==> src/rtl/fp16_norm_round_pack.sv <==
// rtl/fp16_norm_round_pack.sv - normalise, RNE-round and pack a binary16 multiplier product
// Four-state pipeline: IDLE captures, NORM aligns, ROUND rounds and packs, DONE holds for the consumer.
module fp16_norm_round_pack #(
  parameter int EXP_W = 5,
  parameter int MAN_W = 10,
  parameter int BIAS  = 15
) (
  input  logic                       clk,
  input  logic                       rst_n,
  input  logic                       in_valid,
  output logic                       in_ready,
  input  logic                       in_sign,
  input  logic                       in_zero,
  input  logic [EXP_W+1:0]           in_exp_sum,
  input  logic [2*(MAN_W+1)-1:0]     in_prod,
  output logic                       out_valid,
  input  logic                       out_ready,
  output logic [EXP_W+MAN_W:0]       out_fp,
  output logic                       out_ovf,
  output logic                       out_unf
);

  localparam int PW = 2 * (MAN_W + 1);
  localparam int FW = EXP_W + MAN_W + 1;
  localparam logic signed [7:0] BIAS_S = 8'(BIAS);
  localparam logic signed [7:0] EMAX   = 8'((1 << EXP_W) - 1);

  typedef enum logic [1:0] {S_IDLE, S_NORM, S_ROUND, S_DONE} state_t;

  state_t r_state, w_state_nxt;

  logic                    r_sign, r_zero;
  logic [EXP_W+1:0]        r_exp_sum;
  logic [PW-1:0]           r_prod;
  logic signed [7:0]       r_e;
  logic [MAN_W-1:0]        r_m;
  logic                    r_g, r_s;
  logic [FW-1:0]           r_out_fp;
  logic                    r_out_ovf, r_out_unf;

  logic signed [7:0]       w_e_base, w_e_norm, w_e_rnd;
  logic [MAN_W-1:0]        w_m_norm, w_m_rnd;
  logic                    w_g_norm, w_s_norm, w_rnd_up;
  logic [MAN_W:0]          w_m_sum;
  logic [FW-1:0]           w_fp;
  logic                    w_ovf, w_unf;

  always_ff @(posedge clk or negedge rst_n) begin
    if (!rst_n) r_state <= S_IDLE;
    else        r_state <= w_state_nxt;
  end

  always_comb begin
    w_state_nxt = r_state;
    case (r_state)
      S_IDLE:  if (in_valid) w_state_nxt = S_NORM;
      S_NORM:  w_state_nxt = S_ROUND;
      S_ROUND: w_state_nxt = S_DONE;
      S_DONE:  if (out_ready) w_state_nxt = S_IDLE;
      default: w_state_nxt = S_IDLE;
    endcase
  end

  assign in_ready  = (r_state == S_IDLE);
  assign out_valid = (r_state == S_DONE);
  assign out_fp    = r_out_fp;
  assign out_ovf   = r_out_ovf;
  assign out_unf   = r_out_unf;

  // A product at or above 2^(PW-1) carries one extra integer bit, so shift one further.
  always_comb begin
    w_e_base = signed'(8'(r_exp_sum)) - BIAS_S;
    if (r_prod[PW-1]) begin
      w_m_norm = r_prod[PW-2 -: MAN_W];
      w_g_norm = r_prod[PW-2-MAN_W];
      w_s_norm = |r_prod[PW-3-MAN_W:0];
      w_e_norm = w_e_base + 8'sd1;
    end else begin
      w_m_norm = r_prod[PW-3 -: MAN_W];
      w_g_norm = r_prod[PW-3-MAN_W];
      w_s_norm = |r_prod[PW-4-MAN_W:0];
      w_e_norm = w_e_base;
    end
  end

  // Mantissa carry-out wraps the field to zero and bumps the exponent.
  always_comb begin
    w_rnd_up = r_g & (r_s | r_m[0]);
    w_m_sum  = {1'b0, r_m} + {{MAN_W{1'b0}}, w_rnd_up};
    w_m_rnd  = w_m_sum[MAN_W-1:0];
    w_e_rnd  = w_m_sum[MAN_W] ? (r_e + 8'sd1) : r_e;
    w_fp     = {r_sign, w_e_rnd[EXP_W-1:0], w_m_rnd};
    w_ovf    = 1'b0;
    w_unf    = 1'b0;
    if (r_zero) begin
      w_fp = {r_sign, {(FW-1){1'b0}}};
    end else if (w_e_rnd >= EMAX) begin
      w_fp  = {r_sign, {EXP_W{1'b1}}, {MAN_W{1'b0}}};
      w_ovf = 1'b1;
    end else if (w_e_rnd <= 8'sd0) begin
      w_fp  = {r_sign, {(FW-1){1'b0}}};
      w_unf = 1'b1;
    end
  end

  always_ff @(posedge clk or negedge rst_n) begin
    if (!rst_n) begin
      r_sign    <= 1'b0;
      r_zero    <= 1'b0;
      r_exp_sum <= '0;
      r_prod    <= '0;
      r_e       <= '0;
      r_m       <= '0;
      r_g       <= 1'b0;
      r_s       <= 1'b0;
      r_out_fp  <= '0;
      r_out_ovf <= 1'b0;
      r_out_unf <= 1'b0;
    end else begin
      case (r_state)
        S_IDLE: begin
          if (in_valid) begin
            r_sign    <= in_sign;
            r_zero    <= in_zero;
            r_exp_sum <= in_exp_sum;
            r_prod    <= in_prod;
          end
        end
        S_NORM: begin
          r_e <= w_e_norm;
          r_m <= w_m_norm;
          r_g <= w_g_norm;
          r_s <= w_s_norm;
        end
        S_ROUND: begin
          r_out_fp  <= w_fp;
          r_out_ovf <= w_ovf;
          r_out_unf <= w_unf;
        end
        default: ;
      endcase
    end
  end

endmodule

==> config.mk <==
export PLATFORM = ihp-sg13g2
export DESIGN_NAME = fp16_norm_round_pack
export DESIGN_NICKNAME = d
export VERILOG_FILES = /design/src/rtl/fp16_norm_round_pack.sv
export SDC_FILE = /design/constraint.sdc
export NUM_CORES = 1
export LEC_CHECK = 0
export ABC_AREA = 1
export BUFFER_PORTS_ARGS = -buffer_cell sg13g2_buf_2
export CAP_MARGIN = 20
export CORE_MARGIN = 24
export CORE_UTILIZATION = 60
export DETAILED_ROUTE_END_ITERATION = 12
export GPL_TIMING_DRIVEN = 0
export PLACE_DENSITY = 0.86
export SYNTH_ARGS = -nofsm -noshare
export SYNTH_HDL_FRONTEND = slang
export SYNTH_SLANG_ARGS = --single-unit
==> constraint.sdc <==
create_clock -name clk -period 3.06 [get_ports clk]
set_clock_uncertainty 0.2 [all_clocks]
set_input_delay 0.153 -clock clk [delete_from_list [all_inputs] [get_ports clk]]
set_output_delay 0.153 -clock clk [all_outputs]
set_load 0.02 [all_outputs]
==> metrics.yaml, run 1 <==
status: "finished, violations left"
violations: "fanout limit"
nFillCells: 371
finalCritPeriodShare: 0.770
antennaDiodeCount: 0
synth_flop_cell: "dfrbpq_1"
power.leakage_nw: 199
yosys_warnings: 1
setup_tns_ps: 0
syn_nets: 397
die_w_um: 149
ys_ff_latch: 71
drt_iter0_drc: 266
final_util: 0.790
slew_headroom: 0.889
area_growth_pct: 27.6
final_antenna_net_count: 0
period_minus_slack_ps: 2350
grt_pass1_vias: 3065
fin_ws_ps: 705
clock_sinks: 71
nWellTaps: 0
syn_inst: 362
groute.usage.overall: 0.0904
wl_per_cell_um: 28.0
dp_hpwl_um: 8860
seq_area_frac_synth: 0.564
insertion_delay_ps: 340
cap_violations: 0
final_common_cell: "dfrbpq_1"
hold-worst-slack_ps: 92.6
viasPerCell: 6.39
clockRootBuffer: "buf_4"
ctsResizeCount: 0
netlist_area_um2: 6160
hold_viol: 0
core_area_um2: 9950
nNetsFinal: 532
cts_max_level: 4
placed_area_um2: 6850
syn_avg_cell_area_um2: 17.0
grt_max_degree: 17
cp.arrival_ps: 2370
grt_pass1_wl_um: 21700
num_rows: 26
worstPathRequired_ps: 3070
cts_made_buffers: 17
finalNonFillerCells: 504
vias: 3219
final_cell_mix: "dfrbpq_1, nand2_1, buf_2, inv_1, buf_1"
yosysUniqueCellTypes: 23
max_clock_freq_ghz: 0.425
pin_count: 55
worst_slew_pin_slew_ps: 279
setup_viol: 0
drv_fanout: 1
hp-class: "reg2reg"
die-area_um2: 22300
crit_fanout: 8
die_h_um: 149
drc: 0
rsz0062_at_grt: "false"
critPathLaunchType: "flop"
endpoint_kind: "flop"
pre_cts_slack_ps: 726
wirelength_um: 14100
critPathKind: "reg2reg"
ctsLongestPathBuffers: 2
first_pass_iters: 4
p_per_area_nw_per_um2: 484
cts_tree: "done"
maxSlewViolCount: 0
final_cell_area_um2: 7860
place_congestion: 0.518
start_util: 0.619
placed_cells: 443
gr-total-overflow: 0
antenna_found_initial: 0
finalPower_mw: 3.80
cts_setup_buffers: 0
drive_gt1_frac: 0.173
portBuffers: 54
clk_pin_slew_worst_paths_ps: 30
ir_worst_vdd_uv: 4390
-- synth_stat cells, types with 5 or more instances --
cell	n	area [um^2]
nor3_2	5	81.6
mux2_1	23	417
a21oi_1	32	290
xnor2_1	7	102
dfrbpq_1	71	3480
nor2_1	29	210
o21ai_1	13	118
buf_1	10	72.6
a22oi_1	12	130
inv_1	42	229
nand3_1	10	90.7
nand4_1	17	185
nor3_1	6	54.4
nand2_1	68	494
-- where the power goes --
part | internal [mW] | switching [mW] | total, mW
sequential | 1.86 | 0.206 | 2.06
combinational | 0.449 | 0.626 | 1.08
clock | 0.403 | 0.261 | 0.664
total | 2.71 | 1.09 | 3.80
-- routing by layer --
layer   up-vias  routed length (um)  GRT usage  part of all wire
Metal1     1547                   -          -                 -
Metal2     1490                7250      0.246              0.51
Metal3      176                5570      0.122              0.39
Metal4        6                1260     0.0104             0.089
Metal5        -                  47          0            0.0033
-- kinds of logic after synthesis --
kind of cell / count (synthesis) / synth area share
AND/OR/NAND/NOR: 145 / 0.198
multiplexers: 23 / 0.0677
flip-flops: 71 / 0.564
XOR/XNOR: 7 / 0.0165
buffers and inverters: 57 / 0.0612
AO/OA/AOI/OAI: 59 / 0.0921
-- final cells by class --
class / instances / area, um^2 / area share
buffer: 13 / 134 / 0.0171
clock buffer: 17 / 392 / 0.0498
clock inverter: 9 / 49.0 / 0.00623
inverter: 44 / 243 / 0.0309
multi-input combinational: 234 / 2310 / 0.294
sequential: 71 / 3480 / 0.442
timing repair buffer: 116 / 1260 / 0.160
-- state kept, by name (all words and copies together), names as in the netlist --
register,cells
out_fp,16
r_s,1
r_state,2
r_m,10
r_zero,1
out_ovf,1
r_sign,1
out_unf,1
r_prod,22
r_g,1
r_exp_sum,7
r_e,8
-- worst max-delay path: stages (launching register included) --
cell and delay, ps:
dfrbpq_1 230, nand2_2 90, nor3_2 110, nand4_1 220, nor3_2 150, nand4_1 260
nor3_2 180, nand3_1 210, a21oi_2 150, buf_8 100, buf_1 140, nand4_1 140
nand2_1 50
-- path summary, 6_finish.rpt --
kind / from / endpoint / slack, ps / depth (start not counted)
worst min register to register: out_fp[15] / out_fp[15] / 90 / 2
worst max register to register: r_g / out_fp[2] / 710 / 12
worst max-delay path: r_g / out_fp[2] / 710 / 12
max in group asynchronous: rst_n / r_e[1] / 1770 / 5
worst min-delay path: out_fp[15] / out_fp[15] / 90 / 2
min in group asynchronous: rst_n / r_m[3] / 320 / 3
-- repair_timing --
item / in CTS / in global routing
hold endpoints to repair: 34 / 0
hold buffers: 35 / 0
setup endpoints to repair: 0 / 0
Power figures use the tool's default switching activity.
==> run 2: changes to the inputs <==
--- a/config.mk
+++ b/config.mk
@@ -5,14 +5,14 @@
 export SDC_FILE = /design/constraint.sdc
 export NUM_CORES = 1
 export LEC_CHECK = 0
-export ABC_AREA = 1
+export ABC_AREA = 0
 export BUFFER_PORTS_ARGS = -buffer_cell sg13g2_buf_2
 export CAP_MARGIN = 20
 export CORE_MARGIN = 24
-export CORE_UTILIZATION = 60
+export CORE_UTILIZATION = 56
 export DETAILED_ROUTE_END_ITERATION = 12
 export GPL_TIMING_DRIVEN = 0
-export PLACE_DENSITY = 0.86
+export PLACE_DENSITY = 0.81
 export SYNTH_ARGS = -nofsm -noshare
 export SYNTH_HDL_FRONTEND = slang
 export SYNTH_SLANG_ARGS = --single-unit
==> constraint.sdc (replaced) <==
create_clock -name clk -period 2.4 [get_ports clk]
set_clock_uncertainty 0.2 [all_clocks]
set_input_delay 0.12 -clock clk [delete_from_list [all_inputs] [get_ports clk]]
set_output_delay 0.12 -clock clk [all_outputs]
set_load 0.02 [all_outputs]
==> metrics.yaml, run 2 <==
maxSlewViolCount: 0
hold_viol: 0
path_delay_family: "buffers and inverters"
r2r-end: "out_fp[2]"
setup_tns_ps: 0
finalCritPeriodShare: 0.818
final_antenna_net_count: 0
violations: "fanout limit"
nNetsFinal: 487
wl_metal3_um: 4970
cts_made_buffers: 17
netlist.top_cell.by_area: "dfrbpq_1"
ctsLongestPathBuffers: 2
clockRootBuffer: "buf_4"
syn_nets: 353
pre_cts_slack_ps: 470
cp_slowest_cell: "dfrbpq_1"
yosys_warnings: 1
rsz0062_at_grt: "false"
syn_avg_cell_area_um2: 19.3
endpoint_kind: "flop"
worstPathRequired_ps: 2420
max_clock_freq_ghz: 0.509
path_buf_inv: 4
drive_gt1_frac: 0.168
drt_iter0_drc: 190
area_growth_pct: 27.6
yosysUniqueCellTypes: 29
drv_fanout: 1
holdPathStages: 4
groute.usage.overall: 0.0711
route.metal4.wl_um: 259
p_int_mw: 3.53
slowest_delay_ps: 240
slew_headroom: 0.863
synth_top_area_frac: 0.567
crit_path_cell_trace: "nand4_1 -> buf_2 -> buf_1 -> nor4_2 -> a22oi_1 -> a22oi_1 -> buf_4 -> buf_1 -> a21o_1"
period_minus_slack_ps: 1960
wl_per_cell_um: 25.7
r2r_start: "r_g"
vias: 2757
start_util: 0.575
setup_viol: 0
place_congestion: 0.492
cap_violations: 0
fin_ws_ps: 436
clk_pin_slew_worst_paths_ps: 30
nWellTaps: 0
grt_pass1_vias: 2862
p_clk_frac: 0.175
insertion_delay_ps: 340
netlist_area_um2: 6140
dp_hpwl_um: 8210
cts_tree: "done"
min_to: "r_prod[1]"
crit_cells: 9
wl_metal2_um: 6560
yosysMostFrequentCell: "dfrbpq_1"
finalPower_mw: 4.78
worst_slew_pin_slew_ps: 343
final_common_cell: "dfrbpq_1"
final_cell_mix: "dfrbpq_1, buf_2, buf_1, dlygate4sd3_1"
power.leakage_nw: 246
synth_flop_cell: "dfrbpq_1"
ys_top_cells_by_area: "dfrbpq_1, mux2_1, o21ai_1"
switching_share: 0.262
syn_inst: 318
seqPwrFrac: 0.553
hold-worst-slack_ps: 77.0
hp-class: "in2reg"
p_per_area_nw_per_um2: 611
rrSetupSlack_ps: 440
p_switching_mw: 1.25
ir_worst_vdd_uv: 8540
cts_setup_buffers: 0
wirelength_um: 11800
antenna_found_initial: 0
core_area_um2: 10700
largest_reg_flops: 22
cts_max_level: 4
worstRegToRegCells: 9
first_pass_iters: 4
grt_pass1_wl_um: 18600
drc: 0
worstHoldStart: "in_valid"
ctsResizeCount: 0
clock_sinks: 71
seq_area_frac_synth: 0.567
synth_common_cells: "dfrbpq_1, mux2_1, nand2_1"
critPathLaunchType: "flop"
ys_ff_latch: 71
top_register: "r_prod"
num_rows: 27
pin_count: 55
die_w_um: 153
die_h_um: 153
status: "finished, violations left"
grt_max_degree: 17
power.share.combinational: 0.272
portBuffers: 54
antennaDiodeCount: 0
viasPerCell: 6.01
crit_fanout: 8
final_util: 0.733
gr-total-overflow: 0
cp.arrival_ps: 1980
critPathKind: "reg2reg"
die-area_um2: 23300
[run 2: cell count changes in the layout (fill, tap and decap cells not counted), moves of 4 or more]
| cell | delta |
|---|---|
| nand4_1 | -13 |
| nor2b_1 | +12 |
| mux2_1 | +11 |
| a21o_1 | +12 |
| xor2_1 | +7 |
| nor3_2 | -4 |
| nor2_1 | -18 |
| o21ai_1 | +16 |
| a22oi_1 | -7 |
| nand2_1 | -34 |
| and2_1 | +11 |
| inv_1 | -34 |
| a21oi_1 | -15 |
[run 2: timing repair]
action | CTS | global route
endpoints found under the setup margin | 0 | 0
endpoints found under the hold margin | 35 | 0
hold buffers | 35 | 0
[run 2: cell type report]
type / count / area, um^2
plain buffers: 16 / 125
clock buffers: 17 / 392
clock inverters: 9 / 49.0
fillers: 433 / 2850
inverters: 8 / 43.5
multi-input cells: 223 / 2490
flip-flops and latches: 71 / 3480
repair buffers: 115 / 1250
[run 2: cell families after synthesis]
logic type | share of synthesized area
AO/OA/AOI/OAI | 0.104
XOR/XNOR | 0.0402
buffers and inverters | 0.0275
flip-flops | 0.567
multiplexers | 0.104
AND/OR/NAND/NOR | 0.158
[run 2: stage by stage]
step | instance area, um^2 | instances
final | 7830 | 459
after global routing | 7830 | 459
after CTS | 7830 | 459
after detailed placement | 6810 | 398
after global placement | 6630 | 372
after floorplan | 6140 | 318
[run 2: routing by layer]
layer   GRT usage  part of all wire  vias up
Metal5          0                 0        -
Metal1          -                 -     1442
Metal3      0.105              0.42       45
Metal2      0.189              0.56     1270
Metal4          0             0.022        0
[run 2: power groups by stage]
| stage | logic [mW] | registers (mW) | clock network (mW) |
|---|---|---|---|
| floorplan | 0.819 | 2.64 | 0 |
| global placement | 1.15 | 2.63 | 0 |
| detailed placement | 1.23 | 2.65 | 0 |
| CTS | 1.29 | 2.64 | 0.844 |
| global route | 1.44 | 2.70 | 0.903 |
| finish | 1.30 | 2.64 | 0.839 |
[run 2: worst max-delay path by stage]
stage,start,to
final,r_g,out_fp[2]
after floorplan,r_m[5],out_fp[9]
after global routing,r_g,out_fp[2]
after global placement,r_m[5],out_fp[9]
after detailed placement,r_g,out_fp[2]
after CTS,r_g,out_fp[2]
[run 2: worst register-to-register path: cells and delay by family, from the launching register on]
family / cells / stage delay, ps
buffers and inverters: 4 / 560
AO/OA/AOI/OAI: 3 / 500
AND/OR/NAND/NOR: 2 / 350
flip-flops: 1 / 240
==> run 3: changes to the inputs <==
--- a/config.mk
+++ b/config.mk
@@ -5,14 +5,14 @@
 export SDC_FILE = /design/constraint.sdc
 export NUM_CORES = 1
 export LEC_CHECK = 0
-export ABC_AREA = 0
+export ABC_AREA = 1
 export BUFFER_PORTS_ARGS = -buffer_cell sg13g2_buf_2
 export CAP_MARGIN = 20
 export CORE_MARGIN = 24
-export CORE_UTILIZATION = 56
+export CORE_UTILIZATION = 51
 export DETAILED_ROUTE_END_ITERATION = 12
 export GPL_TIMING_DRIVEN = 0
-export PLACE_DENSITY = 0.81
+export PLACE_DENSITY = 0.78
 export SYNTH_ARGS = -nofsm -noshare
 export SYNTH_HDL_FRONTEND = slang
 export SYNTH_SLANG_ARGS = --single-unit
==> constraint.sdc (replaced) <==
create_clock -name clk -period 1.75 [get_ports clk]
set_clock_uncertainty 0.2 [all_clocks]
set_input_delay 0.0875 -clock clk [delete_from_list [all_inputs] [get_ports clk]]
set_output_delay 0.0875 -clock clk [all_outputs]
set_load 0.02 [all_outputs]
==> metrics.yaml, run 3 (synthesis results as in run 1) <==
status: "finished, violations left"
violations: "fanout limit, setup timing"
crit_path_cell_trace: "nand2_2 -> nor3_2 -> nand4_1 -> nor3_2 -> buf_1 -> nand4_1 -> nor3_2 -> buf_1 -> nand4_1 -> buf_2 -> nand2_2 -> buf_8 -> buf_16 -> nand4_1 -> nand2_1"
area_growth_pct: 38.7
rsz0062_at_grt: "true"
p_int_mw: 4.92
groute.usage.overall: 0.0786
use_metal2: 0.207
pin_count: 55
hold-worst-slack_ps: 90.7
grt_use_metal3: 0.116
core_area_um2: 11600
top_register: "r_prod"
period_minus_slack_ps: 2110
start_util: 0.530
ir_worst_vdd_uv: 9410
p_per_area_nw_per_um2: 797
cp.arrival_ps: 2130
max_clock_freq_ghz: 0.474
cap_violations: 0
maxSlewViolCount: 0
wl_per_cell_um: 24.7
hold_viol: 0
insertion_delay_ps: 330
slew_headroom: 0.867
nNetsFinal: 593
antenna_found_initial: 0
path_buf_inv: 5
switching_share: 0.278
grt-busiest-layer: "Metal2"
final_cell_mix: "buf_1, dfrbpq_1, nand2_1, buf_2, inv_1"
path_delay_family: "simple AND/OR/NAND/NOR gates"
die_h_um: 158
p_clk_frac: 0.176
first_pass_iters: 5
grt_use_metal4: 0.00298
die_w_um: 158
drive_gt1_frac: 0.201
viasPerCell: 5.96
fin_ws_ps: -358
worstPathRequired_ps: 1770
cp_slowest_cell: "dfrbpq_2"
largest_reg_flops: 22
wirelength_um: 14100
p_switching_mw: 1.89
endpoint_kind: "flop"
place_congestion: 0.510
grt_pass1_wl_um: 21300
num_rows: 28
crit_start: "r_m[0]"
nFillCells: 488
worstHoldStart: "out_fp[3]"
finalPower_mw: 6.81
critPathLaunchType: "flop"
worst_slew_pin_slew_ps: 332
drc: 0
r2r_start: "r_m[0]"
power.share.combinational: 0.298
setup_viol: 17
dp_hpwl_um: 8960
antennaDiodeCount: 0
gr-total-overflow: 0
portBuffers: 54
slowest_delay_ps: 210
clockRootBuffer: "buf_4"
hp-class: "reg2reg"
crit_fanout: 8
grt_pass1_vias: 3252
final_common_cell: "buf_1"
drv_fanout: 1
crit_path_frequent_cell: "nand4_1"
finalCritPeriodShare: 1.20
seqPwrFrac: 0.526
vias: 3406
clock_sinks: 71
nWellTaps: 0
cts_tree: "done"
ctsLongestPathBuffers: 2
grt_max_degree: 17
cts_made_buffers: 17
drt_iter0_drc: 309
critPathKind: "reg2reg"
die-area_um2: 24900
clk_pin_slew_worst_paths_ps: 30
power.leakage_nw: 265
final_antenna_net_count: 0
cts_max_level: 4
-- run 3: changes by cell type in the layout (fill, tap and decap cells not counted), moves of 11 or more --
cell,previous run,this run
a21oi_1,17,30
a21o_1,12,0
o21ai_1,29,13
nand4_1,4,17
buf_1,40,93
nor2b_1,12,0
inv_1,17,50
nor2_1,11,27
nand2_1,34,60
nand2_2,0,11
and2_1,13,2
mux2_1,34,23
-- run 3: power groups by stage --
stage	Combinational [mW]	Clock, mW	Sequential (mW)
3_3_place_gp	1.58	0	3.57
5_1_grt	2.26	1.29	3.65
4_1_cts	1.88	1.21	3.57
3_5_place_dp	1.70	0	3.60
2_1_floorplan	1.12	0	3.59
6_report	2.03	1.20	3.58
-- run 3: layer usage --
layer | wire length (um) | part of all wire | up-vias
Metal1 | - | - | 1681
Metal2 | 7340 | 0.52 | 1545
Metal3 | 5830 | 0.41 | 180
Metal4 | 912 | 0.065 | 0
Metal5 | 0 | 0 | -
-- run 3: through the flow --
stage / utilization / worst slack, ps / TNS [ps] / cells / cell area [um^2]
6_report: 0.735 / -358 / -5740 / 571 / 8550
5_1_grt: 0.735 / -479 / -7520 / 571 / 8550
4_1_cts: 0.720 / -236 / -3580 / 560 / 8370
3_5_place_dp: 0.588 / -531 / -7140 / 442 / 6850
3_3_place_gp: 0.572 / -269 / -4160 / 416 / 6660
2_1_floorplan: - / -56.1 / -648 / 362 / 6170
-- run 3: layout make-up --
cell class,count,area (um^2),share of cell area
Timing Repair Buffer,177,1830,0.214
Clock buffer,23,435,0.0510
Multi-Input combinational cell,234,2360,0.276
Clock inverter,9,49.0,0.00573
Buffer,13,143,0.0168
Inverter,44,245,0.0287
Sequential cell,71,3480,0.408
-- run 3: worst paths after layout --
check,depth (start not counted),endpoint,slack (ps)
worst min-delay path,2,out_fp[3],90
max in group asynchronous,5,r_exp_sum[5],510
min in group asynchronous,3,r_m[1],250
worst max register to register,15,out_fp[5],-360
worst max-delay path,15,out_fp[5],-360
worst min register to register,2,out_fp[3],90
-- run 3: what timing repair did --
item | CTS | global route
pin swaps | 24 | 27
endpoints found under the hold margin | 39 | 0
hold buffers | 35 | 0
setup endpoints to repair | 17 | 17
resized for setup | 19 | 12
setup buffers | 56 | 16
-- run 3: tightest hold or removal path, stage by stage (launching register included) --
cell      delay [ps]
dfrbpq_1         180
nand2_1           40
nand2_1           40
